File: src/rtl/upf_ret_pkg.sv
// Shared definitions for the retention register bank: state encodings,
// the matching state enum, and a constant-evaluable ceil(log2) helper.
package upf_ret_pkg;

  localparam int STW = 4;

  localparam logic [STW-1:0] ST_ON       = 4'd0;
  localparam logic [STW-1:0] ST_ISO_ON   = 4'd1;
  localparam logic [STW-1:0] ST_SAVE     = 4'd2;
  localparam logic [STW-1:0] ST_OFF_WAIT = 4'd3;
  localparam logic [STW-1:0] ST_OFF      = 4'd4;
  localparam logic [STW-1:0] ST_ON_WAIT  = 4'd5;
  localparam logic [STW-1:0] ST_RESTORE  = 4'd6;
  localparam logic [STW-1:0] ST_ISO_OFF  = 4'd7;
  localparam logic [STW-1:0] ST_LOST     = 4'd8;

  typedef enum logic [STW-1:0] {
    RS_ON       = 4'd0,
    RS_ISO_ON   = 4'd1,
    RS_SAVE     = 4'd2,
    RS_OFF_WAIT = 4'd3,
    RS_OFF      = 4'd4,
    RS_ON_WAIT  = 4'd5,
    RS_RESTORE  = 4'd6,
    RS_ISO_OFF  = 4'd7,
    RS_LOST     = 4'd8
  } ret_state_t;

  function automatic int clog2(input int v);
    int r;
    int x;
    r = 0;
    x = v - 1;
    while (x > 0) begin
      r++;
      x = x >> 1;
    end
    return r;
  endfunction

endpackage

File: src/rtl/upf_ret_bank_ctrl_if.sv
// Bus between the power-management controller (master) and the retention
// bank (slave): power request/status, write port and bank status outputs.
interface upf_ret_bank_ctrl_if #(
  parameter int WIDTH = 8,
  parameter int NCH   = 4
);
  logic                   pwr_req;
  logic                   pwr;
  logic [NCH*WIDTH-1:0]   d;
  logic [NCH-1:0]         we;
  logic [NCH*WIDTH-1:0]   q;
  logic                   psw_en;
  logic                   iso;
  logic                   ret;
  logic                   busy;
  logic                   ret_valid;
  logic                   err;

  modport master (
    output pwr_req, pwr, d, we,
    input  q, psw_en, iso, ret, busy, ret_valid, err
  );

  modport slave (
    input  pwr_req, pwr, d, we,
    output q, psw_en, iso, ret, busy, ret_valid, err
  );
endinterface

File: src/rtl/upf_ret_chan.sv
// One retention channel: a main register living in the switchable domain and
// a shadow copy that keeps its contents through power-off and through reset.
module upf_ret_chan #(
  parameter int WIDTH       = 8,
  parameter bit CORRUPT_VAL = 1'b0
) (
  input  logic             clk,
  input  logic             rst_n,
  input  logic             wr,
  input  logic             save,
  input  logic             restore,
  input  logic             corrupt,
  input  logic [WIDTH-1:0] d,
  output logic [WIDTH-1:0] main
);

  logic [WIDTH-1:0] shadow;

  // Main register: power loss beats restore, restore beats a normal write.
  always_ff @(posedge clk or negedge rst_n) begin
    if (!rst_n)
      main <= '0;
    else if (corrupt)
      main <= {WIDTH{CORRUPT_VAL}};
    else if (restore)
      main <= shadow;
    else if (wr)
      main <= d;
  end

  // Shadow register is deliberately left out of reset so a save survives it.
  always_ff @(posedge clk) begin
    if (save)
      shadow <= main;
  end

endmodule

File: src/rtl/upf_ret_bank_ctrl.sv
// Retention register bank with power-sequencing FSM:
// isolate -> save (one channel per cycle) -> switch off -> switch on ->
// restore -> de-isolate, plus detection of unexpected power loss and timeouts.
module upf_ret_bank_ctrl
  import upf_ret_pkg::*;
#(
  parameter int WIDTH       = 8,
  parameter int NCH         = 4,
  parameter int TO_CYC      = 16,
  parameter bit CORRUPT_VAL = 1'b0,
  parameter bit ISO_VAL     = 1'b0
) (
  input  logic               clk,
  input  logic               rst_n,
  upf_ret_bank_ctrl_if.slave bus
);

  localparam int CW = clog2(TO_CYC + 1);
  localparam int KW = (NCH > 1) ? clog2(NCH) : 1;
  localparam logic [CW-1:0] TO_LAST = CW'(TO_CYC - 1);
  localparam logic [CW-1:0] TO_SAT  = CW'(TO_CYC);
  localparam logic [KW-1:0] K_LAST  = KW'(NCH - 1);

  logic [STW-1:0]   state;
  logic [STW-1:0]   nxt;
  logic [CW-1:0]    cnt;
  logic [KW-1:0]    k;
  logic             psw_en;
  logic             iso;
  logic             ret;
  logic             ret_valid;
  logic             err;

  logic             pwr_lost;
  logic             corrupt_all;
  logic             restore_all;
  logic [NCH-1:0]   wr_en;
  logic [NCH-1:0]   save_en;
  logic [WIDTH-1:0] main_q [NCH];

  // Channel control strobes derived from the current state and inputs.
  always_comb begin
    pwr_lost    = !bus.pwr &&
                  ((state == ST_ON) || (state == ST_ISO_ON) || (state == ST_SAVE));
    corrupt_all = pwr_lost ||
                  ((state == ST_OFF_WAIT) && (!bus.pwr || (cnt == TO_LAST)));
    restore_all = (state == ST_RESTORE);
    wr_en       = ((state == ST_ON) && !pwr_lost) ? bus.we : '0;
    save_en     = '0;
    if ((state == ST_SAVE) && !pwr_lost)
      save_en[k] = 1'b1;
  end

  // Next-state decode for the power sequencer.
  always_comb begin
    nxt = state;
    case (state)
      ST_ON:       if (!bus.pwr) nxt = ST_LOST;
                   else if (bus.pwr_req) nxt = ST_ISO_ON;
      ST_ISO_ON:   nxt = !bus.pwr ? ST_LOST : ST_SAVE;
      ST_SAVE:     if (!bus.pwr) nxt = ST_LOST;
                   else if (k == K_LAST) nxt = bus.pwr_req ? ST_OFF_WAIT : ST_ISO_OFF;
      ST_OFF_WAIT: if (!bus.pwr || (cnt == TO_LAST)) nxt = ST_OFF;
      ST_OFF:      if (!bus.pwr_req) nxt = ST_ON_WAIT;
      ST_ON_WAIT:  if (bus.pwr) nxt = ST_RESTORE;
      ST_RESTORE:  nxt = ST_ISO_OFF;
      ST_ISO_OFF:  nxt = ST_ON;
      ST_LOST:     if (bus.pwr) nxt = ST_ISO_OFF;
      default:     nxt = ST_ON;
    endcase
  end

  // State, save index and the saturating per-state timeout counter.
  always_ff @(posedge clk or negedge rst_n) begin
    if (!rst_n) begin
      state <= ST_ON;
      cnt   <= '0;
      k     <= '0;
    end else begin
      state <= nxt;
      if (nxt != state)
        cnt <= '0;
      else if (cnt != TO_SAT)
        cnt <= cnt + CW'(1);
      if ((state == ST_SAVE) && (nxt == ST_SAVE))
        k <= k + KW'(1);
      else
        k <= '0;
    end
  end

  // Power-switch, isolation, retention and status flags updated on transitions.
  always_ff @(posedge clk or negedge rst_n) begin
    if (!rst_n) begin
      psw_en    <= 1'b1;
      iso       <= 1'b0;
      ret       <= 1'b0;
      ret_valid <= 1'b0;
      err       <= 1'b0;
    end else if (pwr_lost) begin
      psw_en    <= 1'b0;
      iso       <= 1'b1;
      ret_valid <= 1'b0;
      err       <= 1'b1;
    end else begin
      case (state)
        ST_ON: begin
          if (|bus.we) ret_valid <= 1'b0;
          if (bus.pwr_req) iso <= 1'b1;
        end
        ST_SAVE: begin
          if (k == K_LAST) begin
            ret_valid <= 1'b1;
            if (bus.pwr_req) begin
              ret    <= 1'b1;
              psw_en <= 1'b0;
            end
          end
        end
        ST_OFF_WAIT: if (bus.pwr && (cnt == TO_LAST)) err <= 1'b1;
        ST_OFF:      if (!bus.pwr_req) psw_en <= 1'b1;
        ST_ON_WAIT:  if (!bus.pwr && (cnt == TO_LAST)) err <= 1'b1;
        ST_RESTORE:  ret <= 1'b0;
        ST_ISO_OFF:  iso <= 1'b0;
        ST_LOST:     if (!bus.pwr_req || bus.pwr) psw_en <= 1'b1;
        default:     ;
      endcase
    end
  end

  for (genvar c = 0; c < NCH; c++) begin : g_chan
    upf_ret_chan #(
      .WIDTH       (WIDTH),
      .CORRUPT_VAL (CORRUPT_VAL)
    ) u_chan (
      .clk     (clk),
      .rst_n   (rst_n),
      .wr      (wr_en[c]),
      .save    (save_en[c]),
      .restore (restore_all),
      .corrupt (corrupt_all),
      .d       (bus.d[c*WIDTH +: WIDTH]),
      .main    (main_q[c])
    );
    assign bus.q[c*WIDTH +: WIDTH] = iso ? {WIDTH{ISO_VAL}} : main_q[c];
  end

  assign bus.psw_en    = psw_en;
  assign bus.iso       = iso;
  assign bus.ret       = ret;
  assign bus.busy      = (state != ST_ON);
  assign bus.ret_valid = ret_valid;
  assign bus.err       = err;

endmodule
File: src/flat_wrapper.sv
// flat-port wrapper written by rule: the top's interface ports become plain ports
module upf_ret_bank_ctrl_flat import upf_ret_pkg::*;
#(
  parameter int WIDTH       = 8,
  parameter int NCH         = 4,
  parameter int TO_CYC      = 16,
  parameter bit CORRUPT_VAL = 1'b0,
  parameter bit ISO_VAL     = 1'b0
)
  (clk, rst_n, bus_pwr_req, bus_pwr, bus_d, bus_we, bus_q, bus_psw_en, bus_iso, bus_ret, bus_busy, bus_ret_valid, bus_err);
  upf_ret_bank_ctrl_if #(.WIDTH(WIDTH), .NCH(NCH)) bus_i ();
  input  logic clk;
  input  logic rst_n;
  input wire logic [$bits(bus_i.pwr_req)-1:0] bus_pwr_req;
  input wire logic [$bits(bus_i.pwr)-1:0] bus_pwr;
  input wire logic [$bits(bus_i.d)-1:0] bus_d;
  input wire logic [$bits(bus_i.we)-1:0] bus_we;
  output wire logic [$bits(bus_i.q)-1:0] bus_q;
  output wire logic [$bits(bus_i.psw_en)-1:0] bus_psw_en;
  output wire logic [$bits(bus_i.iso)-1:0] bus_iso;
  output wire logic [$bits(bus_i.ret)-1:0] bus_ret;
  output wire logic [$bits(bus_i.busy)-1:0] bus_busy;
  output wire logic [$bits(bus_i.ret_valid)-1:0] bus_ret_valid;
  output wire logic [$bits(bus_i.err)-1:0] bus_err;
  assign bus_i.pwr_req = bus_pwr_req;
  assign bus_i.pwr = bus_pwr;
  assign bus_i.d = bus_d;
  assign bus_i.we = bus_we;
  assign bus_q = bus_i.q;
  assign bus_psw_en = bus_i.psw_en;
  assign bus_iso = bus_i.iso;
  assign bus_ret = bus_i.ret;
  assign bus_busy = bus_i.busy;
  assign bus_ret_valid = bus_i.ret_valid;
  assign bus_err = bus_i.err;
  upf_ret_bank_ctrl #(.WIDTH(WIDTH), .NCH(NCH), .TO_CYC(TO_CYC), .CORRUPT_VAL(CORRUPT_VAL), .ISO_VAL(ISO_VAL)) u_core (.clk(clk), .rst_n(rst_n), .bus(bus_i));
endmodule
File: config.mk
export PLATFORM = ihp-sg13g2
export DESIGN_NAME = upf_ret_bank_ctrl_flat
export DESIGN_NICKNAME = d
export VERILOG_FILES = /design/src/rtl/upf_ret_pkg.sv /design/src/rtl/upf_ret_bank_ctrl_if.sv /design/src/rtl/upf_ret_chan.sv /design/src/rtl/upf_ret_bank_ctrl.sv /design/src/flat_wrapper.sv
export SDC_FILE = /design/constraint.sdc
export NUM_CORES = 1
export LEC_CHECK = 0
export ABC_CLOCK_PERIOD_IN_PS = 1300
export BUFFER_PORTS_ARGS = -buffer_cell sg13g2_buf_1
export CORE_ASPECT_RATIO = 2
export CORE_UTILIZATION = 45
export CTS_BUF_LIST = sg13g2_buf_2 sg13g2_buf_4 sg13g2_buf_8
export DETAILED_ROUTE_END_ITERATION = 8
export HOLD_SLACK_MARGIN = 0.06
export PLACE_DENSITY = 0.8
export SLEW_MARGIN = 20
export SYNTH_ARGS = -nofsm -noshare
export SYNTH_HDL_FRONTEND = slang
export SYNTH_HIERARCHICAL = 1
export SYNTH_SLANG_ARGS = --single-unit
File: constraint.sdc
create_clock -name clk -period 1.3 [get_ports clk]
set_input_delay 0.325 -clock clk [delete_from_list [all_inputs] [get_ports clk]]
set_output_delay 0.325 -clock clk [all_outputs]
set_load 0.005 [all_outputs]
# Word level (Yosys, flattened, before mapping)

Cells that the tools add are included.

Bits of input ports: 40
ROM bits: 0
Bits in latches: 0
Output and inout port bits: 38
Word-level logic and storage cells: 131
Bits in registers: 80
Memories: 0
Bits in writable memories: 0

Div/mod/pow operators: 0
Multipliers: 0
Order comparisons: 2
Equality and inequality tests: 23
$add $sub $neg: 2
Bitwise gates (word level): 1
Shift operators: 0
Reductions and logical operators: 34
Mux-type cells: 53

Operator list:

| operator                                             | number |
|---|---|
| two-way mux 8 bit                                    | 16 |
| two-way mux 4 bit                                    | 11 |
| one-hot mux 4 bit (8 select lines)                   | 1 |
| nonzero test 3 bit                                   | 7 |
| != test 3 x 2 -> 1 bit (second input constant)       | 6 |
| equality test 4 x 3 -> 1 bit (second input constant) | 4 |
| two-way mux 1 bit                                    | 15 |
| equality test 4 x 2 -> 1 bit (second input constant) | 3 |
| two-way mux 5 bit                                    | 2 |
| logical AND 1 bit                                    | 8 |
| one-hot mux 1 bit (2 select lines)                   | 4 |
| nonzero test 4 bit                                   | 2 |
| != test 3 x 1 -> 1 bit (second input constant)       | 2 |
| AND reduction 3 bit                                  | 2 |
| adder 5 x 1 -> 5 bit (second input constant)         | 1 |
| equality test 5 x 4 -> 1 bit (second input constant) | 1 |
| logical OR 1 bit                                     | 5 |
| != test 5 bit (second input constant)                | 1 |
| AND reduction 5 bit                                  | 1 |
| equality test 4 x 1 -> 1 bit (second input constant) | 1 |
| equality test 4 bit (second input constant)          | 1 |
| logical NOT 4 bit                                    | 1 |
| != test 2 bit (second input constant)                | 2 |
| != test 4 bit                                        | 1 |
| other kinds (14)                                     | 17 |

# Logic depth before layout (Yosys ltp)

Gate-level depths: netlist of the first run.

Word-level depth: 10
Depth in mapped cells: 9

# Modules after synthesis

The synthesis of the first run kept the hierarchy.

Modules (own cells, without submodules):

| module            | area each (sq um) | cells an instance | times used | seq. area each (sq um) |
|---|---|---|---|---|
| upf_ret_chan      | 1353.5            | 60                | 4          | 783.8 |
| upf_ret_bank_ctrl | 2322.3            | 180               | 1          | 783.8 |

# Worst setup path before layout of the first run

OpenSTA, ideal clock, no wires.

Kind: reg-to-reg
Start: register u_core.state[1]
End: register u_core.g_chan[0].u_chan.main[5]
Library setup time: 0.136 ns
Arrival: 1.282 ns
Setup slack: -0.118 ns
Cell stages (with the launch flop): 10
Period minus slack after synthesis: 1.418 ns
Cells stage by stage: dfrbpq_1 -> buf_8 -> buf_1 -> nor2b_1 -> nand2_1 -> inv_1 -> buf_4 -> nand2b_1 -> o21ai_1 -> nor2_1

Elaborated cells on any way between the ends: 16
Those cells by class: eq/ne: 4; mux: 3; reduce/logical: 9

RTL lines:

| what                             | line                    | RTL |
|---|---|---|
| start, declared                  | upf_ret_bank_ctrl.sv:24 | `logic [STW-1:0] state;` |
| start signal, assigned           | upf_ret_bank_ctrl.sv:80 | `state <= nxt;` |
| equality test 4 x 3 -> 1 bit (*) | upf_ret_bank_ctrl.sv:47 | `restore_all = (state == ST_RESTORE);` |
| via u_core.restore_all           | upf_ret_bank_ctrl.sv:36 | `logic restore_all;` |
| two-way mux 8 bit                | upf_ret_chan.sv:25      | `else if (restore)` |
| two-way mux 8 bit                | upf_ret_chan.sv:23      | `else if (corrupt)` |
| end signal, assigned             | upf_ret_chan.sv:24      | `main <= {WIDTH{CORRUPT_VAL}};` |
| end signal, assigned             | upf_ret_chan.sv:26      | `main <= shadow;` |
| end, declared                    | upf_ret_chan.sv:14      | `output logic [WIDTH-1:0] main` |

Mark *: on every way through the listed nets, which the timed path passes. The rest lies on a longest branch.
A chain may end at the register's enable or synchronous reset.

# Worst setup path after layout of the first run

Start: register u_core.state[1]
End: register u_core.g_chan[3].u_chan.main[3]

Elaborated cells on any way between the ends: 16
Those cells by class: eq/ne: 4; mux: 3; reduce/logical: 9

RTL lines:

| what                                                                            | line                    | RTL |
|---|---|---|
| equality test 4 x 1 -> 1 bit / logical NOT 4 bit (equally long branches)        | upf_ret_bank_ctrl.sv:44 | `((state == ST_ON) \|\| (state == ST_ISO_ON) \|\| (state == ST_SAVE));` |
| logical OR 1 bit (2 in a row)                                                   | upf_ret_bank_ctrl.sv:44 |  |
| logical AND 1 bit                                                               | upf_ret_bank_ctrl.sv:43 | `pwr_lost = !bus.pwr &&` |
| logical OR 1 bit (*)                                                            | upf_ret_bank_ctrl.sv:45 | `corrupt_all = pwr_lost \|\|` |
| via u_core.corrupt_all                                                          | upf_ret_bank_ctrl.sv:35 | `logic corrupt_all;` |
| nonzero test 3 bit (no source line) / two-way mux 8 bit (equally long branches) | --                      |  |
| end signal, assigned                                                            | upf_ret_chan.sv:24      |  |
| end signal, assigned                                                            | upf_ret_chan.sv:26      |  |
| end, declared                                                                   | upf_ret_chan.sv:14      |  |

Marked as above.

==> results of run 1 <==
critical path, cell delays in order, from the launching register on:
cell,delay (ns)
sg13g2_dfrbpq_1,0.25
sg13g2_buf_2,0.14
sg13g2_nand2_1,0.13
sg13g2_o21ai_1,0.12
sg13g2_and2_1,0.22
sg13g2_buf_4,0.18
sg13g2_nor2_1,0.05
metrics by stage:
stage                     hold WS [ns]  worst slack (ns)
after floorplan                  0.270            0.0270
after CTS                        0.299           0.00423
after detailed placement         0.292           -0.0517
after global placement           0.285           -0.0271
after global routing             0.318          0.000796
final                            0.291            0.0946
path summary, 6_finish.rpt:
kind	startpoint	to	slack (ns)
min	u_core/bus.ret	u_core/bus.ret	0.29
min in group asynchronous	rst_n	u_core/g_chan[2].u_chan/main[1]	0.36
min reg2reg	u_core/bus.ret	u_core/bus.ret	0.29
max in group asynchronous	rst_n	u_core/g_chan[1].u_chan/main[1]	0.52
max	u_core/state[1]	u_core/g_chan[3].u_chan/main[3]	0.09
max reg2reg	u_core/state[1]	u_core/g_chan[3].u_chan/main[3]	0.09
area by class of cell:
cell class	instances	share of cell area (%)
clock buffers	17	4.31
inverters	11	0.683
multi-input cells	301	35.8
flip-flops and latches	80	42.2
tie cells	32	2.50
repair buffers	142	14.5
where the power goes:
| group | internal (mW) | switching [mW] |
|---|---|---|
| sequential | 4.18 | 0.316 |
| clock | 0.950 | 0.616 |
| combinational | 1.26 | 1.13 |
layout by cell type (no fill, tap or decap), drive strengths merged, types with 3 or more instances in the layout:
cell type | netlist | layout
o21ai | 46 | 46
nor2b | 38 | 38
a221oi | 4 | 4
mux2 | 64 | 64
or4 | 3 | 3
nand3 | 5 | 5
inv | 11 | 11
buf | 24 | 159
nand2 | 8 | 8
nor2 | 47 | 47
dfrbpq | 80 | 80
nand2b | 33 | 33
tiehi | 4 | 32
a22oi | 3 | 3
nor3 | 8 | 8
or2 | 5 | 5
nand4 | 5 | 5
and2 | 10 | 10
a21oi | 12 | 12
flip-flops by register name, indices dropped and copies added (netlist names):
name,cells
u_core/bus.iso,1
u_core/bus.ret,1
u_core/cnt,5
u_core/bus.psw_en,1
u_core/bus.err,1
u_core/k,2
u_core/bus.ret_valid,1
u_core/state,4
u_core/g_chan.u_chan/shadow,32
u_core/g_chan.u_chan/main,32
logic make-up after synthesis:
kind of cell	share of synthesized area (%)
flops	50.7
compound gates	8.14
xor+xnor	0.750
simple gates	19.0
buf+inv	6.07
other cells	0.375
mux	15.0
layer usage:
metal	vias to the layer above	share of wire, %	track usage (%)
Metal1	1796	-	-
Metal2	1616	57	22.6
Metal3	120	38	10.2
Metal4	0	5.2	0.280
Metal5	-	0	0
what timing repair did:
action                     in CTS  in global routing
pin swaps                       0                  2
setup endpoints to repair      18                 39
resized for setup               2                 11
setup buffers                   0                  1
==> results_dict.tcl, run 1 <==
set metrics [dict create \
    run_status "finished, violations left" \
    violations_in_the_final_reports "fanout limit" \
    peak_supply_drop_v 0.0150 \
    cap_violations 0 \
    wire_per_inst_um 26.5 \
    antennaDiodeCount 0 \
    cp_max_fo 8 \
    fraction_of_layout_cells_with_a_size_suffix_above_1_pct 11.0 \
    drt.antenna.violating_nets 0 \
    area_delta_synth_final_pct 20.2 \
    hp-class "reg2reg" \
    hpwl_um 12400 \
    most_common_cell_in_the_synthesized_netlist "sg13g2_dfrbpq_1" \
    max-slew-margin-rel_pct 90.3 \
    grt_overflow 0 \
    grt_first_pass_wirelength_um 24100 \
    die_x_um 128 \
    grt_pass1_vias 3515 \
    design.core.area_um2 16700 \
    clock_sinks 80 \
    fillers 946 \
    floorplan.initialDensity_pct 46.3 \
    placedInstanceArea_um2 8860 \
    routability_cong 0.497 \
    final_cell_area_um2 9300 \
    vias 3532 \
    synth_seq_cells 80 \
    grt_max_degree 17 \
    timing.final.hold_violations 0 \
    io-pin-count 78 \
    p_leak_nw 513 \
    layout.cells.non_filler 583 \
    postSynthAreaPerCell_um2 18.4 \
    cts.clk_slew.worst_paths_ns 0.03 \
    hold_depth 2 \
    nets 625 \
    wirelength_metal2_um 8800 \
    worstPathArrival_ns 1.31 \
    drc 0 \
    cts_hold_buffers 0 \
    synthCells 420 \
    worstPathRequired_ns 1.41 \
    sequential_cell_area_fraction_in_the_yosys_report_pct 50.7 \
    seq_area_um2 3920 \
    critical_path.startpoint_type "register" \
    synth_top_cell_area_share_pct 50.7 \
    metal4_wirelength_um 799 \
    clockBufferDepth 2 \
    timing.fmax_mhz 830 \
    netlist_area_um2 7740 \
    core.rowCount 48 \
    rsz0062_at_grt "false" \
    synth_flop_cell "sg13g2_dfrbpq_1" \
    finalSetupViolCount 0 \
    final.setup.tns_ns 0 \
    placed_cells 565 \
    max_slew_violations 0 \
    path_class "reg2reg" \
    yosys_warnings 8 \
    final_period_minus_worst_setup_slack_ns 1.21 \
    number_of_max_fanout_violations_in_the_final_report 1 \
    antenna_found_initial 0 \
    die_area_um2 28200 \
    ff2ff_path_depth 6 \
    post_synth_main_area_contributors "sg13g2_dfrbpq_1, sg13g2_mux2_1, sg13g2_o21ai_1" \
    min_period_over_period_pct 92.7 \
    tapCellCount 0 \
    detail_route.iter0.violations 274 \
    synth_largest_area_cell "sg13g2_dfrbpq_1" \
    cts-buffers-inserted 17 \
    fp.dieH_um 220 \
    detail_route.wirelength_um 15500 \
    cellPowerDensity_nw_per_um2 909 \
    end_kind "register" \
    power_mw 8.46 \
    globalRouteTotalUtil_pct 7.94 \
    worst_skew_pair_later_pin_latency_ns 0.23 \
    layout.core_utilization_pct 55.6 \
    clock_tree.root_cell "sg13g2_buf_8" \
    synth_cell_type_count 32 \
    netlist_top_cells_count "sg13g2_dfrbpq_1, sg13g2_mux2_1, sg13g2_nor2_1, sg13g2_o21ai_1, sg13g2_nor2b_1" \
    fin_skew_ns 0.00560 \
    htree_num_levels 4 \
    cts_tree "done" \
    tightestPinTransition_ns 0.244 \
    port_buffers 77 \
    firstDrtPassIters 4 \
    post_drt_via_cell_ratio 6.06 \
    multi_input_gate_area_in_the_final_layout_um2 3330 \
    metal3RoutedLength_um 5850 \
]
Power figures use the tool's default switching activity.
==> run 2: changes to the inputs <==
==> constraint.sdc (replaced) <==
create_clock -name clk -period 1.3 [get_ports clk]
set_input_delay 0.065 -clock clk [delete_from_list [all_inputs] [get_ports clk]]
set_output_delay 0.065 -clock clk [all_outputs]
set_load 0.005 [all_outputs]
==> run 2 against run 1 <==
Against the previous run: the run still ends with fanout limit unresolved; core utilization shrank 1.0 points; register-to-register slack got worse by 0.03 ns; first-iteration DRC count down 12%; final area decreased by 1.9%; power is 1.3% lower; hold slack lost 0.18 ns; routed wire length shrank 1.4%; critical path depth fell by 1; global-route usage shrank 0.19 points; sequential power about the same.
==> results_dict.tcl, run 2 (synthesis results as in run 1) <==
set metrics [dict create \
    peak_supply_drop_v 0.00573 \
    path_class "reg2reg" \
    timing.critical_path.buf_inv 1 \
    run_status "finished, violations left" \
    largestRegisters "u_core/g_chan.u_chan/main: 32 flops, u_core/g_chan.u_chan/shadow: 32 flops, u_core/cnt: 5 flops" \
    violations_in_the_final_reports "fanout limit" \
    globalRouteTotalUtil_pct 7.76 \
    tightestPinTransition_ns 0.259 \
    min_period_over_period_pct 95.0 \
    grt_pass1_vias 3446 \
    drc 0 \
    fillers 903 \
    fin_skew_ns 0.00452 \
    firstDrtPassIters 4 \
    port_buffers 77 \
    final_cell_area_um2 9130 \
    cts_hold_buffers 0 \
    final_common_cell "sg13g2_buf_1" \
    wire_per_inst_um 26.4 \
    worstPathArrival_ns 1.34 \
    timing.final.hold_violations 0 \
    finalSetupViolCount 0 \
    area_delta_synth_final_pct 18.0 \
    hp-class "in2async" \
    grt_overflow 0 \
    max-slew-margin-rel_pct 89.7 \
    mostFrequentLayoutCells "sg13g2_buf_1, sg13g2_dfrbpq_1, sg13g2_mux2_1, sg13g2_o21ai_1, sg13g2_nor2_1" \
    detail_route.iter0.violations 242 \
    drt.antenna.violating_nets 0 \
    worstPathRequired_ns 1.41 \
    die_area_um2 28200 \
    slowest_stage_delay_on_critical_path_ns 0.24 \
    grt_first_pass_wirelength_um 23600 \
    core.rowCount 48 \
    die_x_um 128 \
    final.setup.tns_ns 0 \
    cts_tree "done" \
    cts-buffers-inserted 17 \
    cts.clk_slew.worst_paths_ns 0.03 \
    max_slew_violations 0 \
    hpwl_um 12000 \
    clock_tree.root_cell "sg13g2_buf_8" \
    cap_violations 0 \
    routability_cong 0.498 \
    fraction_of_layout_cells_with_a_size_suffix_above_1_pct 8.67 \
    antenna_found_initial 0 \
    critical_path.startpoint_type "register" \
    tapCellCount 0 \
    io-pin-count 78 \
    cpMaxStageDelayCell "sg13g2_dfrbpq_1" \
    placedInstanceArea_um2 8690 \
    number_of_max_fanout_violations_in_the_final_report 1 \
    antennaDiodeCount 0 \
    post_drt_via_cell_ratio 5.92 \
    design.core.area_um2 16700 \
    cp_max_fo 8 \
    layout.core_utilization_pct 54.6 \
    vias 3413 \
    cp_cell_sequence "nand2_2 > or4_1 > or2_1 > inv_1 > mux2_1" \
    floorplan.initialDensity_pct 46.3 \
    nets 619 \
    final_period_minus_worst_setup_slack_ns 1.23 \
    grt_max_degree 17 \
    p_leak_nw 527 \
    timing.fmax_mhz 810 \
    worst_skew_pair_later_pin_latency_ns 0.23 \
    fp.dieH_um 220 \
    clockBufferDepth 2 \
    detail_route.wirelength_um 15200 \
    cellPowerDensity_nw_per_um2 914 \
    htree_num_levels 4 \
    end_kind "register" \
    critical_path.top_delay_family "simple AND/OR/NAND/NOR gates" \
    clock_sinks 80 \
]
## run 2: stage by stage
stage / total power, mW / hold WS (ns) / worst slack, ns / std cells
after floorplan: 6.07 / 0.162 / 0.0449 / 448
after global placement: 6.66 / 0.283 / 0.0960 / 558
after detailed placement: 6.75 / 0.286 / 0.0586 / 558
after CTS: 8.33 / 0.112 / 0.0195 / 575
after global routing: 8.75 / 0.109 / -0.0132 / 577
final: 8.35 / 0.116 / 0.0656 / 577
## run 2: per-layer routing
metal	up-vias	GRT usage (%)	wire, um
Metal5	-	0	0
Metal2	1532	21.5	8710
Metal4	0	0.345	669
Metal3	104	10.4	5860
Metal1	1777	-	-
## run 2: what timing repair did
| item | 4_1_cts | 5_1_grt |
|---|---|---|
| setup endpoints to repair | 0 | 33 |
| setup buffers | 0 | 2 |
| resized for setup | 0 | 9 |
## run 2: where the power goes
| part | switching [mW] | total [mW] | internal, mW |
|---|---|---|---|
| logic | 1.13 | 2.31 | 1.17 |
| registers | 0.296 | 4.48 | 4.18 |
| clock network | 0.610 | 1.56 | 0.950 |
| total | 2.04 | 8.35 | 6.31 |
## run 2: path summary, 6_finish.rpt
kind	cells after the start	startpoint	endpoint	slack, ns
setup / recovery	5	u_core/state[1]	u_core/g_chan[3].u_chan/shadow[5]	0.07
hold / removal	1	rst_n	u_core/g_chan[2].u_chan/main[4]	0.12
setup reg to reg	5	u_core/state[1]	u_core/g_chan[3].u_chan/shadow[5]	0.07
hold reg to reg	2	u_core/bus.psw_en	u_core/bus.psw_en	0.29
max in group asynchronous	3	rst_n	u_core/g_chan[0].u_chan/main[0]	0.82
min in group clk	4	bus_d[12]	u_core/g_chan[1].u_chan/main[4]	0.14
## run 2: final cells by class
class / instances / area [um^2] / share of cell area [%]
clock buffers: 17 / 401 / 4.39
inverters: 11 / 61.7 / 0.676
multi-input cells: 301 / 3330 / 36.4
flip-flops and latches: 80 / 3920 / 42.9
tie cells: 32 / 232 / 2.54
repair buffers: 136 / 1190 / 13.0
==> run 3: changes to the inputs <==
BUFFER_PORTS_ARGS = -buffer_cell sg13g2_buf_4   (was -buffer_cell sg13g2_buf_1)
SETUP_SLACK_MARGIN = 0.4   (was unset)
==> run 3 against run 2 <==
Against the previous run: the flow still finishes with violations (fanout limit); combinational power increased by 42%; final cell count increased by 9.0%; global-route usage increased by 0.95 points; routed wire length increased by 15%; final area increased by 15%; hold slack improved by 0.028 ns; clock skew increased by 0.00068 ns; first-iteration DRC count increased by 27%; core utilization increased by 8.4 points; flip-flop and latch count unchanged; largest power group unchanged; maximum frequency increased by 3.1%.
==> results_dict.tcl, run 3 (synthesis results as in run 1) <==
set metrics [dict create \
    cts.clk_slew.worst_paths_ns 0.03 \
    timing.final.hold_violations 0 \
    fp.dieH_um 220 \
    drc 0 \
    hpwl_um 12400 \
    run_status "finished, violations left" \
    timing.fmax_mhz 836 \
    critical_path.top_delay_family "buffers and inverters" \
    ff2ff_path_depth 6 \
    max-slew-margin-rel_pct 90.0 \
    cts-buffers-inserted 17 \
    max_slew_violations 0 \
    cap_violations 0 \
    routability_cong 0.504 \
    globalRouteTotalUtil_pct 8.71 \
    peak_supply_drop_v 0.00622 \
    setup.worst_path.start "u_core/state[0]" \
    vias 3788 \
    worstPathArrival_ns 1.29 \
    mostFrequentLayoutCells "sg13g2_buf_4, sg13g2_dfrbpq_1, sg13g2_mux2_1, sg13g2_buf_1, sg13g2_o21ai_1" \
    worstPathRequired_ns 1.40 \
    grt_max_degree 17 \
    cts_tree "done" \
    tapCellCount 0 \
    detail_route.iter0.violations 308 \
    design.core.area_um2 16700 \
    power.share.clock_pct 19.4 \
    slowest_stage_delay_on_critical_path_ns 0.21 \
    violations_in_the_final_reports "fanout limit" \
    power_switching_mw 2.40 \
    clock_sinks 80 \
    comb_power_share_pct 34.1 \
    grt_pass1_vias 3689 \
    grt_first_pass_wirelength_um 26400 \
    cellPowerDensity_nw_per_um2 913 \
    power_report.internal_total_mw 7.22 \
    rr_startpoint "u_core/state[0]" \
    worst-r2r-setup-slack_ns 0.10 \
    post_drt_via_cell_ratio 6.02 \
    io-pin-count 78 \
    die_area_um2 28200 \
    cp_max_fo 7 \
    antenna_found_initial 0 \
    tightestPinTransition_ns 0.250 \
    grt_overflow 0 \
    floorplan.initialDensity_pct 46.3 \
    number_of_max_fanout_violations_in_the_final_report 1 \
    core.rowCount 48 \
    switching_portion_of_total_power_pct 24.9 \
    worstSetupPathDepth 6 \
    area_delta_synth_final_pct 36.2 \
    rsz0062_at_grt "true" \
    min_period_over_period_pct 92.1 \
    wire_per_inst_um 27.8 \
    antennaDiodeCount 0 \
    htree_num_levels 4 \
    placedInstanceArea_um2 9120 \
    detail_route.wirelength_um 17500 \
    seqPwrFrac_pct 46.5 \
    die_x_um 128 \
    drt.antenna.violating_nets 0 \
    cpMaxStageDelayCell "sg13g2_dfrbpq_2" \
    p_leak_nw 477 \
    cp_cell_sequence "buf_1 > inv_1 > nor4_2 > a22oi_1 > buf_4 > a21oi_1" \
    fin_skew_ns 0.00520 \
    hp-class "in2reg" \
    final_cell_area_um2 10500 \
    final_period_minus_worst_setup_slack_ns 1.20 \
    final.setup.tns_ns 0 \
    worst_skew_pair_later_pin_latency_ns 0.23 \
    port_buffers 77 \
    end_kind "register" \
    largestRegisters "u_core/g_chan.u_chan/main: 32 flops, u_core/g_chan.u_chan/shadow: 32 flops, u_core/cnt: 5 flops" \
    path_class "reg2reg" \
    final_common_cell "sg13g2_buf_4" \
    worstSetupEndpoint "u_core/cnt[3]" \
    firstDrtPassIters 5 \
    whs_ns 0.144 \
    timing.critical_path.buf_inv 3 \
    finalSetupViolCount 0 \
    nets 656 \
    clock_tree.root_cell "sg13g2_buf_8" \
    fraction_of_layout_cells_with_a_size_suffix_above_1_pct 31.5 \
    critical_path.reg2reg.endpoint "u_core/cnt[3]" \
    critical_path.startpoint_type "register" \
    clockBufferDepth 2 \
]
run 3: power by group through the flow:
stage                     combinational, mW  clock, mW  sequential [mW]
after global routing                   3.54       1.97             4.52
after detailed placement               2.44          0             4.51
after floorplan                        1.78          0             4.40
after global placement                 2.35          0             4.48
final                                  3.28       1.86             4.48
after CTS                              3.06       1.86             4.47
run 3: area by class of cell:
| type | count | area, um^2 |
|---|---|---|
| multi-input cells | 301 | 3460 |
| repair buffers | 173 | 2290 |
| flip-flops and latches | 80 | 3940 |
| inverters | 11 | 78.0 |
| tie cells | 32 | 232 |
| clock buffers | 32 | 537 |
| fillers | 804 | 6190 |
run 3: metal layers:
metal	wire (um)	GRT usage [%]	vias up
Metal2	10100	25.6	1713
Metal4	1270	0.362	4
Metal3	6100	10.5	210
Metal5	26	0	-
Metal1	-	-	1861
run 3: repair_timing:
item	in CTS	in global routing
setup buffers	29	14
hold buffers	2	1
pin swaps	22	10
endpoints found under the hold margin	3	1
resized for setup	66	17
setup endpoints to repair	93	96
run 3: per-stage QoR:
step	util [%]	power (mW)	std cells	setup WS (ns)
5_1_grt	63.0	10.0	629	0.0631
3_3_place_gp	54.6	6.83	551	0.134
2_1_floorplan	-	6.17	448	0.196
4_1_cts	61.8	9.40	614	0.136
6_report	63.0	9.62	629	0.103
3_5_place_dp	54.6	6.95	551	0.0373
run 3: tightest hold or removal path, stage by stage:
cell and delay (ns):
sg13g2_buf_4 0.08, sg13g2_a21oi_1 0.07, sg13g2_or2_1 0.07, sg13g2_a22oi_1 0.05
run 3: worst min path at each step:
stage | startpoint | end | slack, ns | cells past startpoint
finish | bus_pwr_req | u_core/bus.iso | 0.14 | 4
global route | bus_d[5] | u_core/g_chan[0].u_chan/main[5] | 0.12 | 4
CTS | bus_pwr_req | u_core/bus.ret | 0.07 | 3
detailed placement | bus_pwr | u_core/state[3] | 0.25 | 2
global placement | bus_pwr | u_core/state[3] | 0.26 | 2
floorplan | rst_n | u_core/bus.err | 0.16 | 0
